## src/rtl/combat_if.sv

```systemverilog
// Signal bundle between the game logic and the combat controller.
// The master drives the frame tick and player inputs; the slave returns health, flags, FSM state and timer.
interface combat_if;
  logic       frame_tick;
  logic       start;
  logic       p1_attack;
  logic       p2_attack;
  logic       p1_colliding;
  logic       p2_colliding;
  logic [4:0] health_l;
  logic [4:0] health_r;
  logic       p1_attacking;
  logic       p2_attacking;
  logic       p1_stun;
  logic       p2_stun;
  logic [1:0] state;
  logic [1:0] winner;
  logic [6:0] round_time;

  modport master (
    output frame_tick, start, p1_attack, p2_attack, p1_colliding, p2_colliding,
    input  health_l, health_r, p1_attacking, p2_attacking, p1_stun, p2_stun,
           state, winner, round_time
  );

  modport slave (
    input  frame_tick, start, p1_attack, p2_attack, p1_colliding, p2_colliding,
    output health_l, health_r, p1_attacking, p2_attacking, p1_stun, p2_stun,
           state, winner, round_time
  );
endinterface

```

## src/rtl/combat_controller.sv

```systemverilog
// Two-player combat FSM (IDLE/FIGHT/KO) with cooldown, hitstun and health, updated once per frame_tick.
// Optional round timer: define ROUND_TIMER_EN to enable a 99-second timeout.
module combat_controller #(
  parameter int MAX_HEALTH      = 31,
  parameter int DAMAGE          = 4,
  parameter int COOLDOWN_FRAMES = 20,
  parameter int ACTIVE_FRAMES   = 6,
  parameter int HITSTUN_FRAMES  = 10
) (
  input logic     clk,
  input logic     reset,
  combat_if.slave bus
);
  typedef enum logic [1:0] {S_IDLE = 2'b00, S_FIGHT = 2'b01, S_KO = 2'b10} state_t;

  localparam logic [4:0] HMAX   = 5'(MAX_HEALTH);
  localparam logic [4:0] DMG    = 5'(DAMAGE);
  localparam logic [7:0] CD_LD  = 8'(COOLDOWN_FRAMES);
  localparam logic [7:0] ATK_TH = 8'(COOLDOWN_FRAMES - ACTIVE_FRAMES);
  localparam logic [7:0] ST_LD  = 8'(HITSTUN_FRAMES);

  state_t     r_state, w_state_nx;
  logic [4:0] r_hl, r_hr, w_hl_nx, w_hr_nx;
  logic [7:0] r_cd1, r_cd2, r_st1, r_st2;
  logic [7:0] w_cd1_nx, w_cd2_nx, w_st1_nx, w_st2_nx;
  logic [1:0] r_win, w_win_nx;
  logic       r_a1, r_a2, r_s1, r_s2;
  logic       w_acc1, w_acc2;
`ifdef ROUND_TIMER_EN
  logic [6:0] r_rt, w_rt_nx;
  logic [5:0] r_fc, w_fc_nx;
`endif

  function automatic logic [7:0] dec8(input logic [7:0] v);
    return (v == 8'd0) ? v : v - 8'd1;
  endfunction

  function automatic logic [4:0] hit(input logic [4:0] h);
    return (h > DMG) ? h - DMG : 5'd0;
  endfunction

  // Higher health wins; equal (including both zero) is a draw.
  function automatic logic [1:0] judge(input logic [4:0] hl, input logic [4:0] hr);
    if (hl == hr)     return 2'b11;
    else if (hl > hr) return 2'b01;
    else              return 2'b10;
  endfunction

  always_comb begin
    w_state_nx = r_state;
    w_hl_nx    = r_hl;
    w_hr_nx    = r_hr;
    w_cd1_nx   = r_cd1;
    w_cd2_nx   = r_cd2;
    w_st1_nx   = r_st1;
    w_st2_nx   = r_st2;
    w_win_nx   = r_win;
    w_acc1     = 1'b0;
    w_acc2     = 1'b0;
`ifdef ROUND_TIMER_EN
    w_rt_nx    = r_rt;
    w_fc_nx    = r_fc;
`endif
    if (bus.frame_tick) begin
      w_cd1_nx = dec8(r_cd1);
      w_cd2_nx = dec8(r_cd2);
      w_st1_nx = dec8(r_st1);
      w_st2_nx = dec8(r_st2);
      unique case (r_state)
        S_IDLE, S_KO: begin
          if (bus.start) begin
            w_state_nx = S_FIGHT;
            w_hl_nx    = HMAX;
            w_hr_nx    = HMAX;
            w_cd1_nx   = 8'd0;
            w_cd2_nx   = 8'd0;
            w_st1_nx   = 8'd0;
            w_st2_nx   = 8'd0;
            w_win_nx   = 2'b00;
`ifdef ROUND_TIMER_EN
            w_rt_nx    = 7'd99;
            w_fc_nx    = 6'd0;
`endif
          end
        end
        S_FIGHT: begin
          w_acc1 = bus.p1_attack && (r_cd1 == 8'd0) && (r_st1 == 8'd0);
          w_acc2 = bus.p2_attack && (r_cd2 == 8'd0) && (r_st2 == 8'd0);
          if (w_acc1) w_cd1_nx = CD_LD;
          if (w_acc2) w_cd2_nx = CD_LD;
          // Both landings are evaluated from pre-tick state so a trade is symmetric.
          if (w_acc1 && bus.p1_colliding) begin
            w_hr_nx  = hit(r_hr);
            w_st2_nx = ST_LD;
          end
          if (w_acc2 && bus.p2_colliding) begin
            w_hl_nx  = hit(r_hl);
            w_st1_nx = ST_LD;
          end
          if ((w_hl_nx == 5'd0) || (w_hr_nx == 5'd0)) begin
            w_state_nx = S_KO;
            w_win_nx   = judge(w_hl_nx, w_hr_nx);
          end
`ifdef ROUND_TIMER_EN
          else if (r_fc == 6'd59) begin
            w_fc_nx = 6'd0;
            w_rt_nx = r_rt - 7'd1;
            if (r_rt == 7'd1) begin
              w_state_nx = S_KO;
              w_win_nx   = judge(w_hl_nx, w_hr_nx);
            end
          end else begin
            w_fc_nx = r_fc + 6'd1;
          end
`endif
        end
        default: w_state_nx = S_IDLE;
      endcase
    end
  end

  always_ff @(posedge clk) begin
    if (reset) begin
      r_state <= S_IDLE;
      r_hl    <= HMAX;
      r_hr    <= HMAX;
      r_cd1   <= 8'd0;
      r_cd2   <= 8'd0;
      r_st1   <= 8'd0;
      r_st2   <= 8'd0;
      r_win   <= 2'b00;
      r_a1    <= 1'b0;
      r_a2    <= 1'b0;
      r_s1    <= 1'b0;
      r_s2    <= 1'b0;
`ifdef ROUND_TIMER_EN
      r_rt    <= 7'd99;
      r_fc    <= 6'd0;
`endif
    end else begin
      r_state <= w_state_nx;
      r_hl    <= w_hl_nx;
      r_hr    <= w_hr_nx;
      r_cd1   <= w_cd1_nx;
      r_cd2   <= w_cd2_nx;
      r_st1   <= w_st1_nx;
      r_st2   <= w_st2_nx;
      r_win   <= w_win_nx;
      r_a1    <= (w_cd1_nx > ATK_TH);
      r_a2    <= (w_cd2_nx > ATK_TH);
      r_s1    <= (w_st1_nx != 8'd0);
      r_s2    <= (w_st2_nx != 8'd0);
`ifdef ROUND_TIMER_EN
      r_rt    <= w_rt_nx;
      r_fc    <= w_fc_nx;
`endif
    end
  end

  assign bus.state        = r_state;
  assign bus.health_l     = r_hl;
  assign bus.health_r     = r_hr;
  assign bus.winner       = r_win;
  assign bus.p1_attacking = r_a1;
  assign bus.p2_attacking = r_a2;
  assign bus.p1_stun      = r_s1;
  assign bus.p2_stun      = r_s2;
`ifdef ROUND_TIMER_EN
  assign bus.round_time   = r_rt;
`else
  assign bus.round_time   = 7'd0;
`endif
endmodule

```

## src/flat_wrapper.sv

```systemverilog
// flat-port wrapper written by rule: the top's interface ports become plain ports
module combat_controller_flat 
#(
  parameter int MAX_HEALTH      = 31,
  parameter int DAMAGE          = 4,
  parameter int COOLDOWN_FRAMES = 20,
  parameter int ACTIVE_FRAMES   = 6,
  parameter int HITSTUN_FRAMES  = 10
)
  (clk, reset, bus_frame_tick, bus_start, bus_p1_attack, bus_p2_attack, bus_p1_colliding, bus_p2_colliding, bus_health_l, bus_health_r, bus_p1_attacking, bus_p2_attacking, bus_p1_stun, bus_p2_stun, bus_state, bus_winner, bus_round_time);
  combat_if bus_i ();
  input logic clk;
  input logic reset;
  input wire logic [$bits(bus_i.frame_tick)-1:0] bus_frame_tick;
  input wire logic [$bits(bus_i.start)-1:0] bus_start;
  input wire logic [$bits(bus_i.p1_attack)-1:0] bus_p1_attack;
  input wire logic [$bits(bus_i.p2_attack)-1:0] bus_p2_attack;
  input wire logic [$bits(bus_i.p1_colliding)-1:0] bus_p1_colliding;
  input wire logic [$bits(bus_i.p2_colliding)-1:0] bus_p2_colliding;
  output wire logic [$bits(bus_i.health_l)-1:0] bus_health_l;
  output wire logic [$bits(bus_i.health_r)-1:0] bus_health_r;
  output wire logic [$bits(bus_i.p1_attacking)-1:0] bus_p1_attacking;
  output wire logic [$bits(bus_i.p2_attacking)-1:0] bus_p2_attacking;
  output wire logic [$bits(bus_i.p1_stun)-1:0] bus_p1_stun;
  output wire logic [$bits(bus_i.p2_stun)-1:0] bus_p2_stun;
  output wire logic [$bits(bus_i.state)-1:0] bus_state;
  output wire logic [$bits(bus_i.winner)-1:0] bus_winner;
  output wire logic [$bits(bus_i.round_time)-1:0] bus_round_time;
  assign bus_i.frame_tick = bus_frame_tick;
  assign bus_i.start = bus_start;
  assign bus_i.p1_attack = bus_p1_attack;
  assign bus_i.p2_attack = bus_p2_attack;
  assign bus_i.p1_colliding = bus_p1_colliding;
  assign bus_i.p2_colliding = bus_p2_colliding;
  assign bus_health_l = bus_i.health_l;
  assign bus_health_r = bus_i.health_r;
  assign bus_p1_attacking = bus_i.p1_attacking;
  assign bus_p2_attacking = bus_i.p2_attacking;
  assign bus_p1_stun = bus_i.p1_stun;
  assign bus_p2_stun = bus_i.p2_stun;
  assign bus_state = bus_i.state;
  assign bus_winner = bus_i.winner;
  assign bus_round_time = bus_i.round_time;
  combat_controller #(.MAX_HEALTH(MAX_HEALTH), .DAMAGE(DAMAGE), .COOLDOWN_FRAMES(COOLDOWN_FRAMES), .ACTIVE_FRAMES(ACTIVE_FRAMES), .HITSTUN_FRAMES(HITSTUN_FRAMES)) u_core (.clk(clk), .reset(reset), .bus(bus_i));
endmodule
```

## config.mk

```make
export PLATFORM = ihp-sg13g2
export DESIGN_NAME = combat_controller_flat
export DESIGN_NICKNAME = d
export VERILOG_FILES = /design/src/rtl/combat_if.sv /design/src/rtl/combat_controller.sv /design/src/flat_wrapper.sv
export SDC_FILE = /design/constraint.sdc
export NUM_CORES = 1
export LEC_CHECK = 0
export ABC_AREA = 0
export ABC_CLOCK_PERIOD_IN_PS = 2650
export BUFFER_PORTS_ARGS = -buffer_cell sg13g2_buf_2
export CORE_UTILIZATION = 64
export CTS_CLUSTER_DIAMETER = 100
export DETAILED_ROUTE_END_ITERATION = 16
export GPL_TIMING_DRIVEN = 0
export PLACE_DENSITY = 0.92
export REMOVE_ABC_BUFFERS = 1
export SETUP_SLACK_MARGIN = 0.02
export SYNTH_ARGS = -nofsm -noshare
export SYNTH_HDL_FRONTEND = slang
export SYNTH_SLANG_ARGS = --single-unit
```

## constraint.sdc

```tcl
create_clock -name clk -period 2.65 [get_ports clk]
set_input_delay 0.3975 -clock clk [delete_from_list [all_inputs] [get_ports clk]]
set_output_delay 0.3975 -clock clk [all_outputs]
set_load 0.01 [all_outputs]
```

==> flow_metrics.tcl, run 1 <==
set metrics [dict create \
    cp_top_family "buffers and inverters" \
    viasPerCell 6.50 \
    finalHoldViolCount 0 \
    tapCellCount 0 \
    hpwlAfterDp_microns 8920 \
    power.density_mw_per_mm2 445 \
    multi_input_area_sq_mm 0.00304 \
    arrival_ns 2.05 \
    grt_max_degree 9 \
    slew_headroom 0.842 \
    critPathLaunchType "input pin" \
    cp_max_fo 8 \
    top_usage_layer "Metal2" \
    setup_ws_ns 0.699 \
    grt_first_pass_wirelength_microns 18600 \
    instances_no_fill 506 \
    drive_above_1_share 0.0850 \
    area_growth_pct 13.4 \
    setup_viol 0 \
    slowest_stage "nand2b_1" \
    fmax_ghz 0.512 \
    grtUsagemetal3 0.131 \
    yosysWarnings 1 \
    min_period_ns 1.95 \
    dieHeight_microns 130 \
    register_area_sq_mm 0.00245 \
    synthDistinctLibCells 35 \
    placed_cells 491 \
    synthTopCellsByCount "dfrbpq_1 (50), o21ai_1 (46), nor2_1 (44)" \
    cts_max_path_buffers 2 \
    syn_inst 409 \
    finalMaxSlewViolations 0 \
    grtUsagemetal2 0.252 \
    post-cts-setup-buffer-count 0 \
    hp-class "register to register" \
    clk_pin_slew_ns 0.05 \
    syn-cell-area_sq_mm 0.00580 \
    slowest_delay_ns 0.28 \
    path_class "input pin to register" \
    drv_fanout 0 \
    hold_buffers 0 \
    dp_worst_setup_slack_ns 0.509 \
    io_buffers 25 \
    rows 24 \
    worst_ir_drop_vdd_uv 5830 \
    gp_congestion 0.478 \
    fin_skew_ns 0.00737 \
    die_w_microns 130 \
    ios 33 \
    cts_inserted_buffers 9 \
    yosysMostFrequentCell "dfrbpq_1" \
    routedWlPerCell_microns 22.5 \
    hold_ws_ns 0.303 \
    cts.sinks 50 \
    setup_tns_ns 0 \
    worst_pin_slew_ns 0.395 \
    cellLeakagePower_nw 155 \
    fillers 404 \
    grt_pass1_vias 3042 \
    htree_num_levels 3 \
    dieArea_sq_mm 0.0169 \
    overflow 0 \
    drt_iter0_markers 221 \
    grt_usage 0.0925 \
    cts_resized 0 \
    antenna_found_initial 0 \
    synth_top_area_share 0.422 \
    yosys_register_bits 50 \
    synth_flop_cell "dfrbpq_1" \
    synth_largest_area_cell "dfrbpq_1" \
    drc 0 \
    cp-end-kind "register" \
    fp.coreArea_sq_mm 0.00858 \
    insertion_delay_ns 0.23 \
    first_pass_iters 5 \
    avgSynthCellArea_sq_um 14.2 \
    cp_common_cell "buf_1" \
    critPathRequiredTime_ns 2.75 \
    status "finished clean" \
    yosysSeqAreaShare 0.422 \
    routed_wl_microns 11400 \
    rsz0062_at_grt "false" \
    period_share 0.736 \
    synth.area.top_cells "dfrbpq_1 (42%), o21ai_1 (7.2%), a21oi_1 (6.1%), nor2_1 (5.5%), nand2_1 (4.5%)" \
    gr-usage-metal4 0.00274 \
    antennaDiodeCount 0 \
    nNetsFinal 510 \
    ant_nets 0 \
    max_cap_viol_count 0 \
    initial_utilization 0.676 \
    dr_total_vias 3291 \
    cts_root_buf "buf_4" \
    path_buf_inv 6 \
    cts_tree "built" \
    crit_chain "buf_2 -> buf_1 -> buf_1 -> inv_1 -> buf_1 -> buf_1 -> a221oi_1 -> nand2b_1 -> nor2_1 -> o21ai_1 -> a21oi_1" \
]
-- layer usage --
layer,routed length [microns],up-vias
Metal5,0,-
Metal4,892,0
Metal3,4660,213
Metal2,5830,1451
Metal1,-,1627
-- flip-flops by register name, indices dropped and copies added (netlist names) --
signal	count
u_core.r_st2	8
u_core.bus.p2_attacking	1
u_core.r_cd2	8
u_core.r_st1	8
u_core.bus.health_l	5
u_core.r_cd1	8
u_core.bus.p2_stun	1
u_core.bus.state	2
u_core.bus.winner	2
u_core.bus.health_r	5
u_core.bus.p1_stun	1
u_core.bus.p1_attacking	1
-- kinds of logic after synthesis --
logic type	share of synthesized area
AND/OR/NAND/NOR	0.308
AO/OA/AOI/OAI	0.204
flip-flops	0.422
buffers and inverters	0.0501
XOR/XNOR	0.0100
other	0.00250
multiplexers	0.00313
-- worst reg2reg max path: stages (launching register included) --
cell      delay (ns)
dfrbpq_1        0.23
nor4_2          0.33
nand4_1         0.44
o21ai_1         0.26
nand2_2         0.11
a221oi_1        0.17
o21ai_1         0.08
a21o_1          0.11
-- where the power goes --
part	total (mW)	switching [mW]	internal (mW)
sequential	1.34	0.113	1.22
clock	0.301	0.169	0.132
combinational	1.29	0.802	0.492
-- layout make-up --
type / count / share of cell area
Tie cell: 57 / 0.0629
Inverter: 14 / 0.0116
Clock inverter: 6 / 0.00497
Timing Repair Buffer: 53 / 0.0654
Multi-Input combinational cell: 317 / 0.463
Clock buffer: 9 / 0.0199
Sequential cell: 50 / 0.372
-- worst paths after layout --
path	from	to	slack, ns	cells after the start
max	bus_frame_tick	u_core.bus.p2_stun	0.70	11
min	u_core.r_cd2[7]	u_core.r_cd2[7]	0.30	1
max reg2reg	u_core.r_st1[1]	u_core.bus.winner[1]	0.81	7
min reg2reg	u_core.r_cd2[7]	u_core.r_cd2[7]	0.30	1
-- stage by stage --
stage	total power, mW	instance area, sq um	utilization
final	2.93	6580	0.767
after detailed placement	2.61	6410	0.748
after CTS	2.91	6580	0.767
after global routing	3.12	6580	0.767
after floorplan	2.29	5980	-
after global placement	2.53	6210	0.724
-- cell usage in the layout (no fill, tap or decap), drive strengths merged --
cell type,instances
inv,20
nand3b,2
xor2,2
and3,4
a21o,14
tiehi,50
nand2b,11
xnor2,2
nand2,37
dfrbpq,50
nor2,44
buf,62
nor4,18
nor2b,13
or2,8
a221oi,4
mux2,1
and4,2
or3,3
and2,6
a22oi,16
or4,4
tielo,7
nor3,15
nand3,16
nand4,10
o21ai,46
a21oi,39
Power figures use the tool's default switching activity.
==> run 2: changes to the inputs <==
ABC_AREA = 1   (was 0)
ABC_CLOCK_PERIOD_IN_PS = 2050   (was 2650)
CORE_UTILIZATION = 59   (was 64)
PLACE_DENSITY = 0.87   (was 0.92)
clock period = 2.05 ns   (was 2.65 ns; I/O delays follow)
==> flow_metrics.tcl, run 2 <==
set metrics [dict create \
    finalHoldViolCount 0 \
    mostFrequentLayoutCell "nor2_1" \
    setup_viol 0 \
    finalMaxSlewViolations 0 \
    synth_largest_area_cell "dfrbpq_1" \
    slowest_delay_ns 0.21 \
    path_class "register to register" \
    yosysWarnings 1 \
    tapCellCount 0 \
    final_cell_mix "nor2_1 (54), inv_1 (52), tiehi (50), dfrbpq_1 (47), nand2_1 (46)" \
    dieHeight_microns 131 \
    initial_utilization 0.603 \
    rsz0062_at_grt "true" \
    r2r_cells 14 \
    io_buffers 25 \
    routedWlPerCell_microns 20.5 \
    antennaDiodeCount 0 \
    cp-endpoint "u_core.bus.winner[1]" \
    cts_root_buf "buf_4" \
    max_cap_viol_count 0 \
    yosysMostFrequentCell "nand2_1" \
    clk_pin_slew_ns 0.05 \
    overflow 0 \
    cp_num_cells 14 \
    slowest_stage "dfrbpq_2" \
    drv_fanout 0 \
    cp_top_family "simple AND/OR/NAND/NOR gates" \
    dr_total_vias 2989 \
    antenna_found_initial 0 \
    period_share 0.961 \
    cellLeakagePower_nw 189 \
    avgSynthCellArea_sq_um 13.6 \
    critPathRequiredTime_ns 2.16 \
    crit_start "u_core.r_cd1[0]" \
    status "finished clean" \
    gp_congestion 0.476 \
    synth_top_area_share 0.450 \
    synthDistinctLibCells 28 \
    area_growth_pct 19.7 \
    rows 25 \
    syn-cell-area_sq_mm 0.00544 \
    ant_nets 0 \
    fp.coreArea_sq_mm 0.00903 \
    grt_pass1_vias 2812 \
    htree_num_levels 3 \
    hp-start "u_core.r_cd2[7]" \
    syn_inst 399 \
    synth_flop_cell "dfrbpq_1" \
    min_period_ns 1.97 \
    cts_inserted_buffers 9 \
    worst_ir_drop_vdd_uv 7370 \
    arrival_ns 2.08 \
    dp_worst_setup_slack_ns -0.0896 \
    insertion_delay_ns 0.23 \
    worst_pin_slew_ns 0.312 \
    cts_tree "built" \
    cp_max_fo 5 \
    first_pass_iters 4 \
    power.density_mw_per_mm2 566 \
    cts.sinks 50 \
    grt_usage 0.0829 \
    fin_skew_ns 0.00598 \
    ios 33 \
    path_buf_inv 0 \
    fmax_ghz 0.508 \
    r2r_slack_ns 0.08 \
    crit_chain "nor2_2 -> nand4_1 -> nor3_2 -> nand3_1 -> nor2_2 -> nand3_1 -> nand2_2 -> nor2b_2 -> nand3_1 -> nand3b_1 -> nand2_2 -> nor2_2 -> nand2_2 -> a21oi_2" \
    total_power_mw 3.68 \
    slew_headroom 0.876 \
    grt_max_degree 9 \
    grt_first_pass_wirelength_microns 16400 \
    synth.area.top_cells "dfrbpq_1 (45%), nand2_1 (7.9%), nor2_1 (7.6%), a21oi_1 (5.3%), inv_1 (4.7%)" \
    cts_max_path_buffers 2 \
    viasPerCell 5.76 \
    setup_ws_ns 0.0804 \
    yosys_register_bits 50 \
    die_w_microns 131 \
    hp-class "register to register" \
    dieArea_sq_mm 0.0172 \
    critPathLaunchType "register" \
    yosysSeqAreaShare 0.450 \
    rr_endpoint "u_core.bus.winner[1]" \
    synthTopCellsByCount "nand2_1 (59), nor2_1 (57), dfrbpq_1 (50)" \
    drt_iter0_markers 241 \
    cp-end-kind "register" \
    hold_buffers 0 \
    r2r-start "u_core.r_cd1[0]" \
    nNetsFinal 523 \
    routed_wl_microns 10600 \
    drc 0 \
    drive_above_1_share 0.168 \
    hpwlAfterDp_microns 7980 \
]
[run 2: per-layer routing]
metal	GRT usage	share of wire	up-vias	wire, microns
Metal1	-	-	1531	-
Metal2	0.231	0.54	1295	5750
Metal3	0.115	0.38	161	3990
Metal4	0.00165	0.083	2	878
Metal5	0	0.000094	-	1
[run 2: area by class of cell]
class	instances	area, sq um
multi-input cells	279	2650
fillers	425	2510
flip-flops and latches	50	2450
repair buffers	68	550
tie cells	57	414
inverters	50	279
clock buffers	9	131
clock inverters	6	32.7
[run 2: report_power, final]
part	switching, mW	internal (mW)	total, mW
combinational	0.954	0.638	1.59
sequential	0.102	1.60	1.71
clock	0.215	0.171	0.386
total	1.27	2.41	3.68
[run 2: worst min-delay path by stage]
stage                                  to  slack, ns  depth (start not counted)
final                     u_core.r_cd2[7]       0.30                          2
after global routing      u_core.r_cd1[7]       0.32                          2
after floorplan           u_core.r_cd2[7]       0.26                          2
after CTS                 u_core.r_cd2[7]       0.30                          2
after global placement    u_core.r_cd2[7]       0.28                          2
after detailed placement  u_core.r_cd2[7]       0.29                          2
[run 2: repair_timing]
action                                  4_1_cts  5_1_grt
endpoints found under the setup margin        3        6
setup buffers                                 2       22
gates cloned                                  0        0
pin swaps                                     1       19
gates resized for setup                       0       24
[run 2: worst reg2reg max path: stages (launching register included)]
cell      delay, ns
dfrbpq_2       0.21
nor2_2         0.07
nand4_1        0.19
nor3_2         0.18
nand3_1        0.15
nor2_2         0.15
nand3_1        0.20
nand2_2        0.07
nor2b_2        0.13
nand3_1        0.10
nand3b_1       0.08
nand2_2        0.07
nor2_2         0.10
nand2_2        0.08
a21oi_2        0.06
[run 2: metrics by stage]
step	hold slack, ns	cell area (sq um)	instances	util	setup TNS (ns)
4_1_cts	0.300	6260	497	0.693	0
6_report	0.304	6510	519	0.721	0
3_3_place_gp	0.278	5940	461	0.658	-0.405
5_1_grt	0.320	6510	519	0.721	-0.291
2_1_floorplan	0.263	5710	436	-	0
3_5_place_dp	0.285	6070	480	0.673	-0.101
[run 2: logic make-up after synthesis]
group | share of synthesized area
compound gates | 0.156
xor+xnor | 0.0374
buf+inv | 0.0750
simple gates | 0.279
other cells | 0.00267
flops | 0.450
==> run 3: changes to the inputs <==
==> constraint.sdc (replaced) <==
create_clock -name clk -period 2.05 [get_ports clk]
set_input_delay 0 -clock clk [delete_from_list [all_inputs] [get_ports clk]]
set_output_delay 0 -clock clk [all_outputs]
set_load 0.01 [all_outputs]
==> flow_metrics.tcl, run 3 (synthesized netlist as in run 2, its figures left out) <==
set metrics [dict create \
    htree_num_levels 3 \
    ios 33 \
    dp_worst_setup_slack_ns 0.0125 \
    setup_ws_ns 0.0803 \
    status "finished clean" \
    worst_pin_slew_ns 0.312 \
    grt_pass1_vias 2812 \
    cts_tree "built" \
    critPathLaunchType "register" \
    drv_fanout 0 \
    hpwlAfterDp_microns 7980 \
    die_w_microns 131 \
    grt_max_degree 9 \
    critPathRequiredTime_ns 2.16 \
    register_area_sq_mm 0.00245 \
    cts_root_buf "buf_4" \
    period_share 0.961 \
    grt_usage 0.0829 \
    hp-class "input pin to register" \
    first_pass_iters 4 \
    multi_input_area_sq_mm 0.00265 \
    cp-end-kind "register" \
    dieHeight_microns 131 \
    grt_first_pass_wirelength_microns 16400 \
    initial_utilization 0.603 \
    final_cell_mix "nor2_1 (54), inv_1 (52), tiehi (50), dfrbpq_1 (47), nand2_1 (46)" \
    rsz0062_at_grt "true" \
    routedWlPerCell_microns 20.5 \
    fmax_ghz 0.508 \
    rows 25 \
    ant_nets 0 \
    fin_skew_ns 0.00603 \
    fp.coreArea_sq_mm 0.00903 \
    insertion_delay_ns 0.23 \
    setup_viol 0 \
    slowest_delay_ns 0.21 \
    power.density_mw_per_mm2 566 \
    cts_inserted_buffers 9 \
    gp_congestion 0.476 \
    area_growth_pct 19.6 \
    crit_chain "nor2_2 -> nand4_1 -> nor3_2 -> nand3_1 -> nor2_2 -> nand3_1 -> nand2_2 -> nor2b_2 -> nand3_1 -> nand3b_1 -> nand2_2 -> nor2_2 -> nand2_2 -> a21oi_2" \
    min_period_ns 1.97 \
    arrival_ns 2.08 \
    drt_iter0_markers 249 \
    dr_total_vias 2990 \
    fillers 425 \
    mostFrequentLayoutCell "nor2_1" \
    tapCellCount 0 \
    finalHoldViolCount 0 \
    slowest_stage "dfrbpq_2" \
    hold_ws_ns 0.0465 \
    cellLeakagePower_nw 189 \
    drive_above_1_share 0.166 \
    viasPerCell 5.76 \
    path_buf_inv 0 \
    finalMaxSlewViolations 0 \
    routed_wl_microns 10600 \
    nNetsFinal 523 \
    antenna_found_initial 0 \
    cp_top_family "simple AND/OR/NAND/NOR gates" \
    cts_max_path_buffers 2 \
    clk_pin_slew_ns 0.05 \
    worst_ir_drop_vdd_uv 7400 \
    cp_max_fo 5 \
    slew_headroom 0.876 \
    io_buffers 25 \
    max_cap_viol_count 0 \
    path_class "register to register" \
    antennaDiodeCount 0 \
    dieArea_sq_mm 0.0172 \
    cts.sinks 50 \
    overflow 0 \
    drc 0 \
]
==> run 3: cell count changes in the layout (fill, tap and decap cells not counted) <==
cell	change
buf_1	+1
buf_2	-1
==> run 3: final timing paths <==
path / slack (ns) / from / endpoint / depth (start not counted)
setup / recovery: 0.08 / u_core.r_cd1[0] / u_core.bus.winner[1] / 14
setup reg to reg: 0.08 / u_core.r_cd1[0] / u_core.bus.winner[1] / 14
hold / removal: 0.05 / reset / u_core.r_cd2[6] / 3
hold reg to reg: 0.30 / u_core.r_cd2[7] / u_core.r_cd2[7] / 2
==> run 3: area by class of cell <==
type                       count  share of cell area
tie                           57              0.0635
sequential                    50               0.377
clock inverter                 6             0.00502
multi-input combinational    279               0.407
timing repair buffer          68              0.0842
clock buffer                   9              0.0201
inverter                      50              0.0429
==> run 3: metrics by stage <==
stage	setup TNS (ns)	power, mW	std cells	area (sq um)	utilization
after floorplan	0	2.76	436	5710	-
after global placement	0	2.99	461	5940	0.658
after detailed placement	0	3.07	480	6070	0.673
after CTS	0	3.47	497	6260	0.693
after global routing	-0.291	3.91	519	6510	0.721
final	0	3.68	519	6510	0.721
==> run 3: timing repair <==
| item | CTS | global route |
|---|---|---|
| endpoints found under the setup margin | 3 | 5 |
| hold buffers | 0 | 0 |
| resized for setup | 0 | 23 |
| cloned | 0 | 0 |
| pin swaps | 1 | 19 |
| setup buffers | 2 | 22 |
==> run 3: where the power goes <==
group	switching, mW	internal, mW
clock network	0.215	0.171
registers	0.102	1.60
logic	0.953	0.638
==> run 3: per-layer routing <==
layer   share of wire  global-route usage  up-vias  routed length (microns)
Metal1              -                   -     1531                        -
Metal2           0.54               0.231     1295                     5750
Metal3           0.38               0.115      162                     3990
Metal4          0.083             0.00165        2                      877
Metal5       0.000094                   0        -                        1
==> run 3: worst reg2reg max path, stage delays in order (launching register included) <==
cell      delay, ns
dfrbpq_2       0.21
nor2_2         0.07
nand4_1        0.19
nor3_2         0.18
nand3_1        0.15
nor2_2         0.15
nand3_1        0.20
nand2_2        0.07
nor2b_2        0.13
nand3_1        0.10
nand3b_1       0.08
nand2_2        0.07
nor2_2         0.10
nand2_2        0.08
a21oi_2        0.06
